--- src/rtl/pixel_bin_packer.sv ---
// Binarises a pixel stream against a threshold, packs PACK_N bits per word
// (first pixel in the LSB) and queues the words in a first-word-fall-through FIFO.
module pixel_bin_packer #(
   parameter int PIX_W      = 12,
   parameter int PACK_N     = 8,
   parameter int OUT_W      = 16,
   parameter int FIFO_DEPTH = 4
) (
   input  logic                          iCLK,
   input  logic                          iRST,
   input  logic [PIX_W-1:0]              iDATA,
   input  logic                          iDVAL,
   input  logic                          iEOL,
   input  logic                          iFVAL,
   input  logic [PIX_W-1:0]              iTHRESH,
   input  logic                          iINVERT,
   output logic [OUT_W-1:0]              oDATA,
   output logic                          oLAST,
   output logic                          oVALID,
   input  logic                          iREADY,
   output logic                          oOVERFLOW,
   output logic [$clog2(FIFO_DEPTH):0]   oLEVEL,
   output logic [31:0]                   oWORD_CNT
);

   localparam int FILL_W = (PACK_N > 1) ? $clog2(PACK_N) : 1;
   localparam int AW     = $clog2(FIFO_DEPTH);
   localparam int LVL_W  = AW + 1;

   typedef struct packed {
      logic              last;
      logic [PACK_N-1:0] data;
   } entry_t;

   logic              fval_q;
   logic [FILL_W-1:0] fill_q, fill_d;
   logic [PACK_N-1:0] acc_q, acc_d;
   logic [AW-1:0]     wr_ptr_q, wr_ptr_d;
   logic [AW-1:0]     rd_ptr_q, rd_ptr_d;
   logic [LVL_W-1:0]  level_q, level_d;
   logic              ovf_q, ovf_d;
   logic [31:0]       cnt_q, cnt_d;
   entry_t            mem_q [FIFO_DEPTH];

   logic              fval_rise;
   logic [FILL_W-1:0] base_fill;
   logic [PACK_N-1:0] base_acc;
   logic              pix_bit;
   logic              push, push_ok, pop, full;
   entry_t            push_entry, head;

   assign fval_rise = iFVAL & ~fval_q;
   assign base_fill = fval_rise ? '0 : fill_q;
   assign base_acc  = fval_rise ? '0 : acc_q;
   assign pix_bit   = (iDATA >= iTHRESH) ^ iINVERT;

   // A frame start discards the partial group; the same-cycle pixel becomes bit 0.
   always_comb begin
      // NOTE: every variable gets a default first so no path leaves it unassigned (no latch).
      fill_d     = base_fill;
      acc_d      = base_acc;
      push       = 1'b0;
      push_entry = '0;
      if (iDVAL) begin
         push_entry.data            = base_acc;
         push_entry.data[base_fill] = pix_bit;
         push_entry.last            = iEOL;
         if (iEOL || (base_fill == FILL_W'(PACK_N - 1))) begin
            push   = 1'b1;
            fill_d = '0;
            acc_d  = '0;
         end else begin
            fill_d = base_fill + FILL_W'(1);
            acc_d  = push_entry.data;
         end
      end else if (iEOL && (base_fill != '0)) begin
         push            = 1'b1;
         push_entry.data = base_acc;
         push_entry.last = 1'b1;
         fill_d          = '0;
         acc_d           = '0;
      end
   end

   assign full    = (level_q == LVL_W'(FIFO_DEPTH));
   assign pop     = (level_q != '0) && iREADY;
   assign push_ok = push && (!full || pop);

   always_comb begin
      wr_ptr_d = wr_ptr_q + AW'(push_ok);
      rd_ptr_d = rd_ptr_q + AW'(pop);
      level_d  = level_q + LVL_W'(push_ok) - LVL_W'(pop);
      ovf_d    = ovf_q | (push && full && !pop);
      cnt_d    = (fval_rise ? 32'd0 : cnt_q) + 32'(push_ok);
   end

   // NOTE: non-blocking assignments so every register samples pre-edge values.
   always_ff @(posedge iCLK) begin
      if (iRST) begin
         fval_q   <= 1'b0;
         fill_q   <= '0;
         acc_q    <= '0;
         wr_ptr_q <= '0;
         rd_ptr_q <= '0;
         level_q  <= '0;
         ovf_q    <= 1'b0;
         cnt_q    <= '0;
      end else begin
         fval_q   <= iFVAL;
         fill_q   <= fill_d;
         acc_q    <= acc_d;
         wr_ptr_q <= wr_ptr_d;
         rd_ptr_q <= rd_ptr_d;
         level_q  <= level_d;
         ovf_q    <= ovf_d;
         cnt_q    <= cnt_d;
      end
   end

   // NOTE: storage is not reset; the level counter alone decides which entries are live.
   always_ff @(posedge iCLK) begin
      if (!iRST && push_ok) mem_q[wr_ptr_q] <= push_entry;
   end

   assign head = mem_q[rd_ptr_q];

   always_comb begin
      oDATA = '0;
      oLAST = 1'b0;
      if (oVALID) begin
         oDATA[PACK_N-1:0] = head.data;
         oLAST             = head.last;
      end
   end

   assign oVALID    = (level_q != '0);
   assign oLEVEL    = level_q;
   assign oOVERFLOW = ovf_q;
   assign oWORD_CNT = cnt_q;

endmodule

--- config.mk ---
export PLATFORM = asap7
export DESIGN_NAME = pixel_bin_packer
export DESIGN_NICKNAME = d
export VERILOG_FILES = /design/src/rtl/pixel_bin_packer.sv
export SDC_FILE = /design/constraint.sdc
export NUM_CORES = 1
export LEC_CHECK = 0
export BUFFER_PORTS_ARGS = -buffer_cell BUFx4_ASAP7_75t_R
export CAP_MARGIN = 15
export CORE_UTILIZATION = 53
export CORNER = BC
export DETAILED_ROUTE_END_ITERATION = 10
export PLACE_DENSITY = 0.9
export SLEW_MARGIN = 20
export SYNTH_ARGS = -nofsm -noshare
export SYNTH_HDL_FRONTEND = slang
export SYNTH_SLANG_ARGS = --single-unit
--- constraint.sdc ---
# times in ps, capacitances in fF
create_clock -name iCLK -period 280 [get_ports iCLK]
set_input_delay 42 -clock iCLK [delete_from_list [all_inputs] [get_ports iCLK]]
set_output_delay 42 -clock iCLK [all_outputs]
set_load 5 [all_outputs]
* After elaboration in Yosys (flattened, before gate mapping)
Memories as Yosys holds them, arrays and structs flattened. A register that Yosys moved wholly into a read port is not among the register bits. Cells that the tools add are included. Widths: inputs -> output; s select.
Word-level totals: bits in read-only memories 0, memory bits (writable) 36, input bits 31, memories 1, word-level logic and storage cells 60, latch bits 0, output and inout bits 54, bits in registers 52
Operators by class: div/mod/pow operators 0, reduce and logical (&&, ||, !) cells 14, mux-type cells 22, multiply operators 0, add/sub/neg operators 6, equal/unequal tests 2, shift operators 0, bitwise gates (word level) 4, order comparisons 3
Memories:
- mem_q | depth 4, width 9, rd ports 1, clocked after Yosys merged registers in 1, write ports 1, RTL line 43 | entry_t mem_q [FIFO_DEPTH];
Operators with widths (count):
- $mux 8 | 5
- $add 32x1->32 | 1
- $mux 32 | 1
- $mux 9 | 2
- $ge 12x12->1 | 1
- $mux 3 | 4
- $bwmux 8 | 1
- $logic_and 1x1->1 | 7
- $mux 1 | 7
- $eq 3x3->1 const B | 2
- $reduce_bool 3->1 | 2
- $add 2x1->2 | 2
- $lt 3x4->1 const B | 1
- $add 3x1->3 | 1
- $add 3x1->3 const B | 1
- $demux 1 s3 | 1
- $ge 3x1->1 const B | 1
- $logic_not 1->1 | 3
- $sub 3x1->3 | 1
- $logic_or 1x1->1 | 2
- $mux 2 | 1
- $and 1x1->1 | 1
- $not 1->1 | 1
- $or 1x1->1 | 1
- $xor 1x1->1 | 1

* Longest topological paths before layout
Gate-level depths: netlist of the first run.
word-level depth 11, depth in mapped cells 12, depth with buffers taken out 10

* Worst setup path after synthesis of the first run
OpenSTA, ideal clock, no wires.
kind reg2reg, start register fill_q[0], end register cnt_q[24], in the netlist oWORD_CNT[24], required time 265.0 ps, slack -23.6 ps, buffers on the path 1, data arrival time 288.6 ps, cell stages (with the launch flop) 10, clock period less this slack 303.6 ps, setup time 15.0 ps, cells stage by stage DFFHQNx1 -> BUFx4f -> AOI211x1 -> AOI211x1 -> OR5x1 -> OR3x1 -> OR5x1 -> OR5x1 -> XNOR2x1 -> AND2x2
On the way: cells in the longest elaborated chain, start to end 7, elaborated cells between the ends (all ways) 10, those cells by class 1 x add/sub; 1 x eq/ne; 4 x mux; 4 x reduce/logical
RTL lines:
- start, declared | RTL line 36 | logic [FILL_W-1:0] fill_q, fill_d;
- start signal, assigned | RTL line 110 | fill_q <= fill_d;
- $mux 3 * | RTL line 53 | assign base_fill = fval_rise ? '0 : fill_q;
- $eq 3x3->1 or $reduce_bool 3->1 (tied branches) | RTL line 68, 76
- $logic_or 1x1->1 or $logic_and 1x1->1 (tied branches) | RTL line 68, 76
- $mux 1 (on tied branches) | RTL line 68, 76
- $mux 1 * | RTL line 64 | if (iDVAL) begin
- $logic_and 1x1->1 * | RTL line 87 | assign push_ok = push && (!full || pop);
- $add 32x1->32 * | RTL line 94 | cnt_d = (fval_rise ? 32'd0 : cnt_q) + 32'(push_ok);
- end signal, assigned | RTL line 116 | cnt_q <= cnt_d;
- end, declared | RTL line 42 | logic [31:0] cnt_q, cnt_d;
Mark *: on every way between the ends. The rest lies on a longest branch, timed or not. A chain may end at the register's enable or synchronous reset.

* Final worst setup path of the first run
start register fval_q, end register cnt_q[30], in the netlist oWORD_CNT[30]
On the way: cells in the longest elaborated chain, start to end 9, elaborated cells between the ends (all ways) 13, those cells by class 1 x add/sub; 1 x eq/ne; 5 x mux; 2 x bitwise; 4 x reduce/logical
RTL lines:
- start, declared | RTL line 35 | logic fval_q;
- start signal, assigned | RTL line 109 | fval_q <= iFVAL;
- $not 1->1 * | RTL line 52 | assign fval_rise = iFVAL & ~fval_q;
- $and 1x1->1 * | RTL line 52
- $mux 3 | RTL line 53
- $eq 3x3->1 or $reduce_bool 3->1 (tied branches) | RTL line 68, 76
- $logic_or 1x1->1 or $logic_and 1x1->1 (tied branches) | RTL line 68, 76
- $mux 1 (on tied branches) | RTL line 68, 76
- $mux 1 | RTL line 64
- $logic_and 1x1->1 | RTL line 87
- $add 32x1->32 * | RTL line 94
Marks and branches as above.

==> results by stage, run 1 <==
Global route:
- The total global routing track utilization is 9.328%.
- The first-pass GRT wire length is 2389 um.
- The global routing stage identified its most utilized layer as M3.
- Global routing used 18.71% of the available M2 tracks.
- For this run, global-route usage on M3 was measured as 20.26%.
- The total overflow left after global routing is 0.
- The maximum number of pins on one net before global-route repair is 38.
- The global routing usage on M4 is 3.267%.
- The via count of the first global-routing pass is 5388.

STA:
- The number of max-slew violations in the final report is 0.
- The slew at the pin closest to its max-slew limit is 93.35 ps.
- The worst-case headroom to the max-slew limit is 70.83%.
- The smallest clock period supported by the final layout is computed as 274.2 ps.
- The total count of hold-check failures in the final report is 0.
- The count of final setup violators is 0.
- The share of the clock period used by the worst path is 97.95%.
- On the final layout, the worst hold slack is 14.16 ps.
- The worst clock skew is 3.146 ps.
- The final sum of negative setup slack is 0 ps.
- Based on the critical path, the design can be clocked at up to 3646 MHz.

Clock network:
- The clock reaches the later pin of the worst-skew pair after 49 ps.
- The CTS H-tree depth is 3.
- The clock input transition at the sequential cells of the worst setup and hold paths is 21 ps.
- The total setup buffers inserted after CTS is 0.
- The largest buffer count on any clock path is 2.
- The root buffer cell chosen for the clock tree is BUFx4_ASAP7_75t_R.
- Clock tree synthesis inserted a total of 9 buffers.
- The number of buffers inserted by hold repair at cts is 0.
- TritonCTS built the clock tree.
- Counting every sink on the clock net gives 88.
- In this run, post-CTS repair resized a total of 0 instances.

Worst setup path:
- The beginning of the worst register-to-register path is fval_q.
- The endpoint of the lowest-slack register-to-register path is oWORD_CNT[30].
- By startpoint and endpoint, the worst setup path is classified as reg2reg.
- At the worst endpoint, the required time is 321 ps.
- The number of cells on the worst reg-to-reg path is 9.
- STA classifies the critical path startpoint as a register.
- Along the worst path, the maximum fanout reaches 5.
- The critical path endpoint category is a register.
- In this run the register-to-register setup slack is 6 ps.
- The arrival time of data at the critical path endpoint is 315 ps.

Layout:
- Leaving out fill and tap cells, the most frequent cells in the layout are DFFHQNx1_ASAP7_75t_R (88), BUFx4_ASAP7_75t_R (85), INVx1_ASAP7_75t_R (84).
- The number of diodes is 0.
- The post-route netlist has 45.27% of its cells at a drive strength greater than 1.
- The post-synthesis to final-layout area growth is 18.07%.
- The finished layout holds 815 standard cells, fillers aside.
- The final layout contains 756 nets.
- The commonest non-fill, non-tap cell in the layout is DFFHQNx1_ASAP7_75t_R.
- Summing all non-filler instances in the final layout gives an area of 89.29 sq um.
- The area occupied by multi-input gates is 43.57 sq um.
- Summing all flip-flop and latch instances after layout gives 25.66 sq um.
- Fill cells in the final layout number 662.

Yosys:
- The mean area per synthesized cell is 0.1210 sq um.
- Among all flip-flop cells after synthesis, the most frequent one is DFFHQNx1_ASAP7_75t_R.
- The count of unique library cells instantiated by Yosys is 36.
- In the synthesized netlist the async set-or-reset flop fraction comes to 0%.
- The cell area that synthesis handed to floorplanning was 75.63 sq um.
- Synthesis produced a netlist whose cell count is 625.
- For this run, the number of Yosys warnings is 1.
- In this run, synthesis produced a sequential element count of 88.
- The portion of the post-synthesis area used by sequential elements is 33.93%.

Detailed routing:
- After detailed routing, the number of vias per cell comes to 6.768.
- The length of routed M4 wiring is 139 um.
- In the routed design, unresolved DRC markers number 0.
- The mean routed wirelength per cell is 1.794 um.
- Before antenna repair, the detailed router went through 4 iterations.
- In the final routing, the length of wire on M2 measures 505 um.
- The detail route stage leaves a number of antenna-violating nets equal to 0.
- The count of vias placed by the detailed router is 5516.
- The M3 wire length is 760 um.
- The final layout contains routed wiring with a total length of 1462 um.
- For this block, the initial DRC count from the detailed router was 103.

Place:
- In this run the cell area measured after placement is 86.93 sq um.
- The congestion estimate from routability-driven global placement came to 0.5841.
- The number of input and output port buffers inserted is 76.
- The number of placed instances, taps included is 797.
- Detailed placement ended at an HPWL of 1154 um.

Floorplan:
- Row generation in the floorplan step produced 43 rows.
- 85 I/O pins were placed.
- The die width is 13.95 um.
- The starting density of the core is 54.83%.
- The die is 13.95 um tall.
- The core region is 137.9 sq um.
- The floorplan step defined a die boundary enclosing 194.5 sq um.

Pwr:
- Across the VDD grid, the largest voltage drop is 6.281 mV.
- The power density over the cells is 20140 nW/um^2.
- Summed over all cells, the static leakage comes to 61.60 nW.

Worst hold path:
- The cell depth of the worst hold path is 2.
- The start point of the worst hold path is iRST.
- The worst hold path endpoint is acc_q[6].
- The class of the most critical hold timing path is in2reg.

Job:
- Max-cap violations in this run came to 0.

Outcome:
- The run finished with clean final reports.
## cells by family after synthesis
| family | synth area share, % |
|---|---|
| AND/OR/NAND/NOR | 28.13 |
| adder cells (fa/ha/maj) | 0.2699 |
| XOR/XNOR | 7.249 |
| other | 0.05784 |
| buffers and inverters | 8.406 |
| AO/OA/AOI/OAI | 21.96 |
| flip-flops | 33.93 |
## worst max-delay path, stage by stage, from the launching register on
cell                  delay (ps)
DFFHQNx1_ASAP7_75t_R          48
BUFx3_ASAP7_75t_R             20
AND2x2_ASAP7_75t_R            16
OR4x1_ASAP7_75t_R             29
OR4x1_ASAP7_75t_R             35
OR4x1_ASAP7_75t_R             31
OR3x1_ASAP7_75t_R             24
OR4x1_ASAP7_75t_R             28
XNOR2x2_ASAP7_75t_R           21
AND2x2_ASAP7_75t_R            14
## sequential cells by signal, indices dropped and copies added, names as in the netlist, 2 cells and up
signal / flops
acc_q: 8
mem_q: 36
oWORD_CNT: 32
wr_ptr_q: 2
fill_q: 3
rd_ptr_q: 2
oLEVEL: 3
## per-layer routing
metal,share of wire [%],up-vias
M1,-,2254
M2,35,2902
M3,52,296
M4,9.5,64
M5,3.9,0
M6,0,0
M7,0,-
## where the power goes
part	leakage (nW)	internal, mW	switching (mW)
registers	13.8	0.655	0.0695
logic	45.9	0.390	0.326
clock network	1.88	0.182	0.176
## cell usage after synthesis (4+ instances only)
cell / number / area share (%)
DFFHQNx1_ASAP7_75t_R: 88 / 34
INVx1_ASAP7_75t_R: 84 / 4.9
AND2x2_ASAP7_75t_R: 80 / 9.3
AOI21x1_ASAP7_75t_R: 43 / 6.6
NAND2x1_ASAP7_75t_R: 34 / 3.9
OA21x2_ASAP7_75t_R: 32 / 4.3
AO21x1_ASAP7_75t_R: 31 / 3.6
OR3x1_ASAP7_75t_R: 31 / 3.6
BUFx2_ASAP7_75t_R: 30 / 2.9
OR2x2_ASAP7_75t_R: 27 / 3.1
OA211x2_ASAP7_75t_R: 23 / 3.5
XNOR2x2_ASAP7_75t_R: 22 / 4.7
AND3x1_ASAP7_75t_R: 19 / 2.2
OR4x1_ASAP7_75t_R: 18 / 2.4
NOR2x1_ASAP7_75t_R: 16 / 1.9
OR5x1_ASAP7_75t_R: 10 / 1.5
XOR2x2_ASAP7_75t_R: 10 / 2.1
AOI211x1_ASAP7_75t_R: 4 / 0.93
## area by class of cell
| cell class | instances | share of cell area, % |
|---|---|---|
| inverter | 84 | 4.115 |
| tap | 86 | 2.809 |
| multi-input combinational | 418 | 48.79 |
| timing repair buffer | 115 | 12.70 |
| tie | 8 | 0.3919 |
| clock inverter | 4 | 0.4082 |
| sequential | 88 | 28.74 |
| clock buffer | 12 | 2.041 |
## worst max-delay path by stage
stage	from	endpoint	cells past startpoint
global placement	iFVAL	oWORD_CNT[24]	9
finish	fval_q	oWORD_CNT[30]	9
CTS	fval_q	oWORD_CNT[30]	9
global route	fval_q	oWORD_CNT[30]	9
floorplan	fill_q[0]	oWORD_CNT[23]	10
detailed placement	iFVAL	oWORD_CNT[28]	9
## through the flow
step | total power [mW] | utilization [%] | worst slack, ps
global route | 1.848 | 64.74 | -1.283
global placement | 1.449 | 63.02 | -1.902
floorplan | 1.314 | - | -18.97
finish | 1.798 | 64.74 | 5.752
detailed placement | 1.462 | 63.02 | -5.096
CTS | 1.804 | 64.61 | 5.073
Power figures use the tool's default switching activity.
==> run 2, diff against run 1 <==
Settings changed: CORE_UTILIZATION 53 to 42, PLACE_DENSITY 0.9 to 0.77.
Clock period 280 ps to 220 ps, I/O delays scaled along.
==> run 2 against run 1 <==
Against the previous run:
- the run now ends with setup timing unresolved
- sequential share of layout area decreased by 3.1 points
- sequential power increased by 30%
- utilization decreased by 8.1 points
- critical path depth increased by 3
- first-iteration DRC count increased by 4.9%
- setup slack got worse by 54 ps
- power increased by 41%
- hold slack got worse by 11 ps
- wire length increased by 14%
- non-clock buffer count increased by 63
- maximum frequency increased by 2.3%
- clock skew increased by 0.40 ps
- largest cell class unchanged
- highest routed layer unchanged
==> results by stage, run 2 (synthesis results as in run 1) <==
Pwr:
- The power density over the cells is 25290 nW/um^2 (+26%).
- The share of total power in combinational logic is 45.9% (+6.1 points).
- The cell-internal power was 1.705 mW (+39%).
- The power share of the clock group is 17.1% (-2.8 points).
- The leakage power total is 77.47 nW (+26%).
- The switching share of total power came to 32.77% (+1.0 points).
- The worst voltage drop across the vdd grid is 8.351 mV (+33%).
- The power spent charging and discharging nets came to 0.8315 mW (+46%).
- The portion of total power attributed to sequential cells is 37.0% (-3.3 points).

Clock network:
- The clock buffer count from CTS is 9 (unchanged).
- The tree is rooted in a BUFx4_ASAP7_75t_R.
- The clock input transition at the sequential cells of the worst setup and hold paths was 22 ps (about the same).
- The number of sinks driven by the clock tree is 88 (unchanged).
- The CTS H-tree depth is 3 (unchanged).
- The TritonCTS clock tree is built.
- The clock insertion delay at the later pin of the skew report is 50 ps (about the same).
- The largest buffer count on any clock path is 2 (unchanged).

Layout:
- The register with the highest flop count is mem_q.
- The register cell area after layout is 25.68 sq um (about the same).
- The number of diodes is 0 (unchanged).
- The library cells used most frequently in the layout, excluding fill and tap cells, are DFFHQNx1_ASAP7_75t_R (87), INVx1_ASAP7_75t_R (83), BUFx3_ASAP7_75t_R (81).
- The number of fillers in the final layout is 831 (+26%).
- The area occupied by multi-input gates is 46.60 sq um (+7.0%).
- The net total in the final layout came to 821 (+8.6%).
- The flip-flop count of the largest register, all copies and words added is 36 (unchanged).
- The share of layout cells above drive strength 1 came to 51.39% (+6.1 points).
- The post-synthesis to final-layout area growth is 32.64%.
- Leaving out fill and tap cells, the most frequent cell in the layout is DFFHQNx1_ASAP7_75t_R.
- The final design utilization came to 56.62% (-8.1 points).

Floorplan:
- The die area is 237.7 sq um (+22%).
- The standard-cell row count is 49 (+14%).
- The starting density of the core is 42.68% (-12 points).
- The top-level port count is 85 (unchanged).
- The height of the die is 15.42 um (+11%).
- The die width came to 15.42 um (+11%).
- The standard cell core area was 177.2 sq um (+28%).

STA:
- The number of max-slew violations in the final report is 0 (unchanged).
- The worst-case headroom to the max-slew limit is 78.40% (+7.6 points).
- The total count of hold-check failures in the final report came to 0 (unchanged).
- The share of the clock period used by the worst path is 121.8% (+24 points).
- Setup repair after global routing could not meet its margin everywhere.
- The minimum hold slack is 3.563 ps (-10.60 ps).
- The count of final setup violators was 77 (+77).
- The minimum period implied by the final worst setup slack is 268.0 ps (-6.260 ps).
- The slew at the pin closest to its max-slew limit was 69.11 ps (-24.24 ps).
- The highest attainable clock frequency is 3732 MHz (+2.3%).
- The final critical-path setup slack is -47.99 ps (-53.74 ps).
- The worst clock skew is 3.549 ps (+0.4027 ps).

Global route:
- The via count of the first global-routing pass is 5785 (+7.4%).
- The first-pass GRT wire length is 2721 um (+14%).
- The residual overflow from global routing came to 0 (unchanged).
- The total global routing track utilization was 8.614% (-0.71 points).
- The maximum number of pins on one net before global-route repair is 25 (-34%).

Worst setup path:
- The cell family contributing the most delay on the critical path is simple AND/OR/NAND/NOR gates.
- The buffering stage count on the worst path with inverters included was 3 (+2).
- The worst setup path is captured at a register.
- The arrival time of data at the critical path endpoint is 310 ps (-5 ps).
- The data required time at the worst endpoint was 262 ps (-59 ps).
- The worst setup path is launched from a register.
- The worst setup path is of the reg2reg kind.
- The largest stage delay on the critical path came to 44 ps (-5 ps).
- For this design, the slowest cell found on the critical path is DFFHQNx1_ASAP7_75t_R.
- The peak fanout along the critical path is 5 (unchanged).
- The critical path goes through BUFx3 -> AOI211x1 -> AOI211x1 -> BUFx3 -> OR3x2 -> INVx2 -> AO21x1 -> NAND2x1 -> FAx1 -> XNOR2x2 -> XNOR2x2 -> AND2x2.

Detailed routing:
- The number of DRC markers in iteration 0 is 108 (+4.9%).
- The remaining antenna violation count after routing is 0 (unchanged).
- The first-pass detailed-route iteration total was 4 (unchanged).
- The total wirelength of the detailed-routed design came to 1673 um (+14%).
- The mean number of vias per cell is 6.592 (-2.6%).
- The mean routed wirelength per cell is 1.876 um (+4.6%).
- The post-detailed-route DRC marker count was 0 (unchanged).
- The count of vias placed by the detailed router is 5880 (+6.6%).

Place:
- The routability-driven placement congestion ratio is 0.5839 (about the same).
- The post-detailed-placement half-perimeter wirelength is 1233 um (+6.8%).
- The number of input and output port buffers inserted is 76 (unchanged).

Worst hold path:
- In this run the worst hold path is classified as in2reg.

Outcome:
- The checks that failed: setup timing.
- The flow ran to the end, but the final reports show violations.

Job:
- The number of max-cap violations is 0 (unchanged).
[run 2: changes by cell type in the layout (fill, tap and decap cells not counted), moves of 6 or more]
cell                before  now
OR2x6_ASAP7_75t_R        0    6
AND2x2_ASAP7_75t_R      80   48
BUFx4_ASAP7_75t_R       85   76
AND2x4_ASAP7_75t_R       0   32
BUFx3_ASAP7_75t_R       36   81
BUFx6f_ASAP7_75t_R       3   25
[run 2: power groups by stage]
| stage | clock (mW) | sequential (mW) | combinational, mW |
|---|---|---|---|
| finish | 0.435 | 0.938 | 1.16 |
| global route | 0.454 | 0.947 | 1.20 |
| CTS | 0.436 | 0.938 | 1.15 |
| detailed placement | 0 | 0.962 | 1.05 |
| global placement | 0 | 0.958 | 1.03 |
| floorplan | 0 | 0.952 | 0.829 |
[run 2: metal layers]
metal	vias to the layer above	wire length, um	GRT usage [%]
M7	-	0	0
M6	0	0	0
M5	0	36	1.728
M4	48	138	3.309
M3	289	885	18.72
M2	3158	612	17.77
M1	2385	-	-
[run 2: metrics by stage]
step / TNS [ps] / power [mW] / worst slack, ps / instance area, sq um / instances
finish: -2007 / 2.537 / -47.99 / 100.3 / 892
global route: -2597 / 2.603 / -57.11 / 100.3 / 892
CTS: -1805 / 2.519 / -45.98 / 98.97 / 884
detailed placement: -2560 / 2.011 / -56.10 / 93.38 / 851
global placement: -2362 / 1.991 / -53.23 / 93.38 / 851
floorplan: -2346 / 1.781 / -78.40 / 78.50 / 632
[run 2: timing repair]
action	4_1_cts	5_1_grt
setup buffers	11	9
setup endpoints to repair	73	78
resized for setup	42	18
pin swaps	20	19
gates cloned	8	1
hold buffers	0	0
[run 2: path summary, 6_finish.rpt]
check,from,slack (ps),depth (start not counted),to
setup / recovery,fval_q,-48,12,oLEVEL[2]
hold / removal,iRST,4,2,acc_q[4]
setup reg to reg,fval_q,-48,12,oLEVEL[2]
hold reg to reg,acc_q[7],43,2,acc_q[7]
[run 2: final cells by class]
cell class / count / area share (%)
clock inverter: 6 / 1.235
tap: 98 / 2.849
sequential: 88 / 25.60
clock buffer: 10 / 1.352
inverter: 84 / 3.677
timing repair buffer: 178 / 18.49
multi-input combinational: 420 / 46.45
tie: 8 / 0.3488
==> run 3, diff against run 2 <==
Settings changed: CORE_UTILIZATION 42 to 51, PLACE_DENSITY 0.77 to 0.88, SKIP_CTS_REPAIR_TIMING set to 1.
==> run 3 against run 2 <==
Against the previous run:
- combinational power is essentially flat
- via count rose by 1.1%
- clock-buffer cell count rose by 2
- maximum frequency shrank 2.5%
- sequential cell count stayed put
- power down 3.5%
- non-clock buffer count is 5 lower
- hold slack got worse by 1.1 ps
- largest power group unchanged
- first-iteration DRC count is 10% lower
- die area down 15%
- the run still ends with setup timing unresolved
==> results by stage, run 3 (synthesis results as in run 1) <==
Layout:
- The area occupied by multi-input gates is 46.54 sq um (-0.13%).
- mem_q holds more flip-flops than any other register.
- The library cell used most frequently in the layout, excluding fill and tap cells, is DFFHQNx1_ASAP7_75t_R.
- The flip-flop count of the largest register, all copies and words added was 36 (unchanged).
- The net total in the final layout is 816 (-0.61%).
- The final standard cell count with taps included and fillers excluded is 877 (-1.7%).
- The share of layout cells above drive strength 1 is 50.82% (-0.56 points).
- The number of diodes came to 0 (unchanged).
- The register cell area after layout is 25.68 sq um (unchanged).
- The number of fillers in the final layout was 641 (-23%).
- In the layout the commonest cells are DFFHQNx1_ASAP7_75t_R (87), INVx1_ASAP7_75t_R (84), BUFx3_ASAP7_75t_R (79).
- The post-synthesis to final-layout area growth is 29.77%.

STA:
- Setup repair after global routing could not meet its margin everywhere.
- The share of the clock period used by the worst path was 125.0% (+3.2 points).
- The worst-case headroom to the max-slew limit is 77.52% (-0.88 points).
- The total count of hold-check failures in the final report came to 0 (unchanged).
- The count of final setup violators was 78 (+1.3%).
- The number of max-slew violations in the final report is 0 (unchanged).
- The worst clock skew was 3.247 ps (-0.3015 ps).
- The highest attainable clock frequency is 3637 MHz (-2.5%).
- The minimum period implied by the final worst setup slack is 274.9 ps (+6.956 ps).
- The final critical-path setup slack is -54.94 ps (-6.956 ps).
- The minimum hold slack is 2.461 ps (-1.102 ps).
- The slew at the pin closest to its max-slew limit was 71.93 ps (+2.810 ps).

Clock network:
- The clock insertion delay at the later pin of the skew report is 50 ps (about the same).
- The clock buffer count from CTS is 9 (unchanged).
- The TritonCTS clock tree is built.
- The number of sinks driven by the clock tree is 88 (unchanged).
- The tree is rooted in a BUFx4_ASAP7_75t_R.
- The clock input transition at the sequential cells of the worst setup and hold paths is 21 ps (-2 ps).
- The CTS H-tree depth is 3 (unchanged).
- The largest buffer count on any clock path was 2 (unchanged).

Worst setup path:
- The largest stage delay on the critical path is 43 ps (about the same).
- The minimum setup slack among reg-to-reg paths is -55 ps (-7 ps).
- The slowest stage of the critical path is the DFFHQNx1_ASAP7_75t_R cell.
- The beginning of the worst register-to-register path is fval_q.
- STA classifies the critical path startpoint as a register.
- The endpoint of the lowest-slack register-to-register path is oWORD_CNT[22].
- The number of cells on the worst reg-to-reg path is 9 (-3).
- The peak fanout along the critical path was 5 (unchanged).
- The data required time at the worst endpoint is 265 ps (+3 ps).
- The arrival time of data at the critical path endpoint is 320 ps (+10 ps).
- The worst setup path is captured at a register.
- Walking the worst path, the cells encountered are BUFx3 -> AO21x1 -> AO21x1 -> OR5x1 -> OR3x1 -> OR4x1 -> OR3x1 -> XNOR2x2 -> AND2x2.
- The type of the setup path with the least slack is reg2reg.

Global route:
- The via count of the first global-routing pass came to 5614 (-3.0%).
- The first-pass GRT wire length came to 2525 um (-7.2%).
- The total global routing track utilization is 9.706% (+1.1 points).
- The residual overflow from global routing is 0 (unchanged).
- The maximum number of pins on one net before global-route repair is 38 (+52%).

Pwr:
- The power share of the clock group is 14.5% (-2.6 points).
- The total chip power was 2.448 mW (-3.5%).
- The power density over the cells is 24940 nW/um^2 (-1.4%).
- The worst voltage drop across the vdd grid is 6.217 mV (-26%).
- The share of total power in combinational logic is 47.0% (+1.1 points).
- The leakage power total was 75.68 nW (-2.3%).
- The cell-internal power is 1.645 mW (-3.6%).
- The switching share of total power is 32.80% (about the same).
- The portion of total power attributed to sequential cells is 38.5% (+1.5 points).
- The power spent charging and discharging nets is 0.8028 mW (-3.4%).

Floorplan:
- The standard-cell row count is 44 (-10%).
- The top-level port count is 85 (unchanged).
- The starting density of the core is 52.39% (+9.7 points).
- The standard cell core area came to 144.3 sq um (-19%).
- The die width is 14.18 um (-8.0%).
- The height of the die is 14.18 um (-8.0%).
- The die area is 201.0 sq um (-15%).

Detailed routing:
- The total wirelength of the detailed-routed design is 1678 um (+0.30%).
- The mean routed wirelength per cell is 1.913 um (+2.0%).
- The M3 wire length is 915 um (+3.4%).
- The uppermost metal layer occupied by signal nets is M5.
- The number of DRC markers in iteration 0 was 97 (-10%).
- The count of vias placed by the detailed router is 5944 (+1.1%).
- The mean number of vias per cell is 6.778 (+2.8%).
- The routed length on M2 was 569 um (-7.0%).
- The length of routed M4 wiring is 151 um (+9.4%).
- The first-pass detailed-route iteration total is 4 (unchanged).
- The remaining antenna violation count after routing is 0 (unchanged).
- The post-detailed-route DRC marker count came to 0 (unchanged).

Job:
- The number of max-cap violations was 0 (unchanged).

Place:
- The post-detailed-placement half-perimeter wirelength is 1213 um (-1.6%).
- The number of placed instances, taps included came to 832 (-2.2%).
- The routability-driven placement congestion ratio is 0.5819 (-0.34%).
- The number of input and output port buffers inserted is 76 (unchanged).

Outcome:
- The flow ran to the end, but the final reports show violations.
- The final reports fail on setup timing.

Worst hold path:
- The worst hold path endpoint is acc_q[6].
- The cell depth of the worst hold path is 2 (unchanged).
- In this run the most critical hold path is launched from iRST.
- The class of the most critical hold timing path is in2reg.
## run 3: metal layers
metal | vias to the layer above | GRT usage (%)
M1 | 2376 | -
M2 | 3179 | 18.93
M3 | 333 | 21.40
M4 | 56 | 3.988
M5 | 0 | 2.522
M6 | 0 | 0
M7 | - | 0
## run 3: power groups by stage
| stage | clock network (mW) | logic, mW | registers (mW) |
|---|---|---|---|
| 5_1_grt | 0.370 | 1.19 | 0.950 |
| 4_1_cts | 0.353 | 1.05 | 0.939 |
| 3_3_place_gp | 0 | 1.03 | 0.959 |
| 3_5_place_dp | 0 | 1.05 | 0.964 |
| 6_report | 0.354 | 1.15 | 0.942 |
| 2_1_floorplan | 0 | 0.829 | 0.952 |
## run 3: how the worst max path moves through the flow
stage / from / end / slack [ps] / depth (start not counted)
floorplan: fill_q[0] / oWORD_CNT[23] / -78 / 10
global placement: iFVAL / oWORD_CNT[22] / -60 / 9
detailed placement: iFVAL / oWORD_CNT[22] / -65 / 9
CTS: fval_q / oWORD_CNT[23] / -61 / 9
global route: fval_q / oWORD_CNT[22] / -59 / 9
finish: fval_q / oWORD_CNT[22] / -55 / 9
## run 3: final cells by class
class / instances / share of cell area (%)
multi-input cells: 420 / 47.42
flip-flops and latches: 88 / 26.16
repair buffers: 173 / 18.14
inverters: 84 / 3.744
well taps: 88 / 2.615
clock buffers: 12 / 1.203
clock inverters: 4 / 0.3566
tie cells: 8 / 0.3566
## run 3: worst max-delay path: cells and delay by family (launching register included)
family	cells	cell delay (ps)
AND/OR/NAND/NOR	5	146
flip-flops	1	43
AO/OA/AOI/OAI	2	36
XOR/XNOR	1	23
buffers and inverters	1	20
## run 3: metrics by stage
step	cell area (sq um)	worst slack (ps)	utilization, %	setup TNS [ps]
6_report	98.14	-54.94	67.99	-2038
5_1_grt	98.14	-59.38	67.99	-2487
4_1_cts	93.95	-61.02	65.09	-2144
3_5_place_dp	92.42	-64.68	64.03	-2726
3_3_place_gp	92.42	-59.90	64.03	-2502
2_1_floorplan	78.50	-78.40	-	-2346
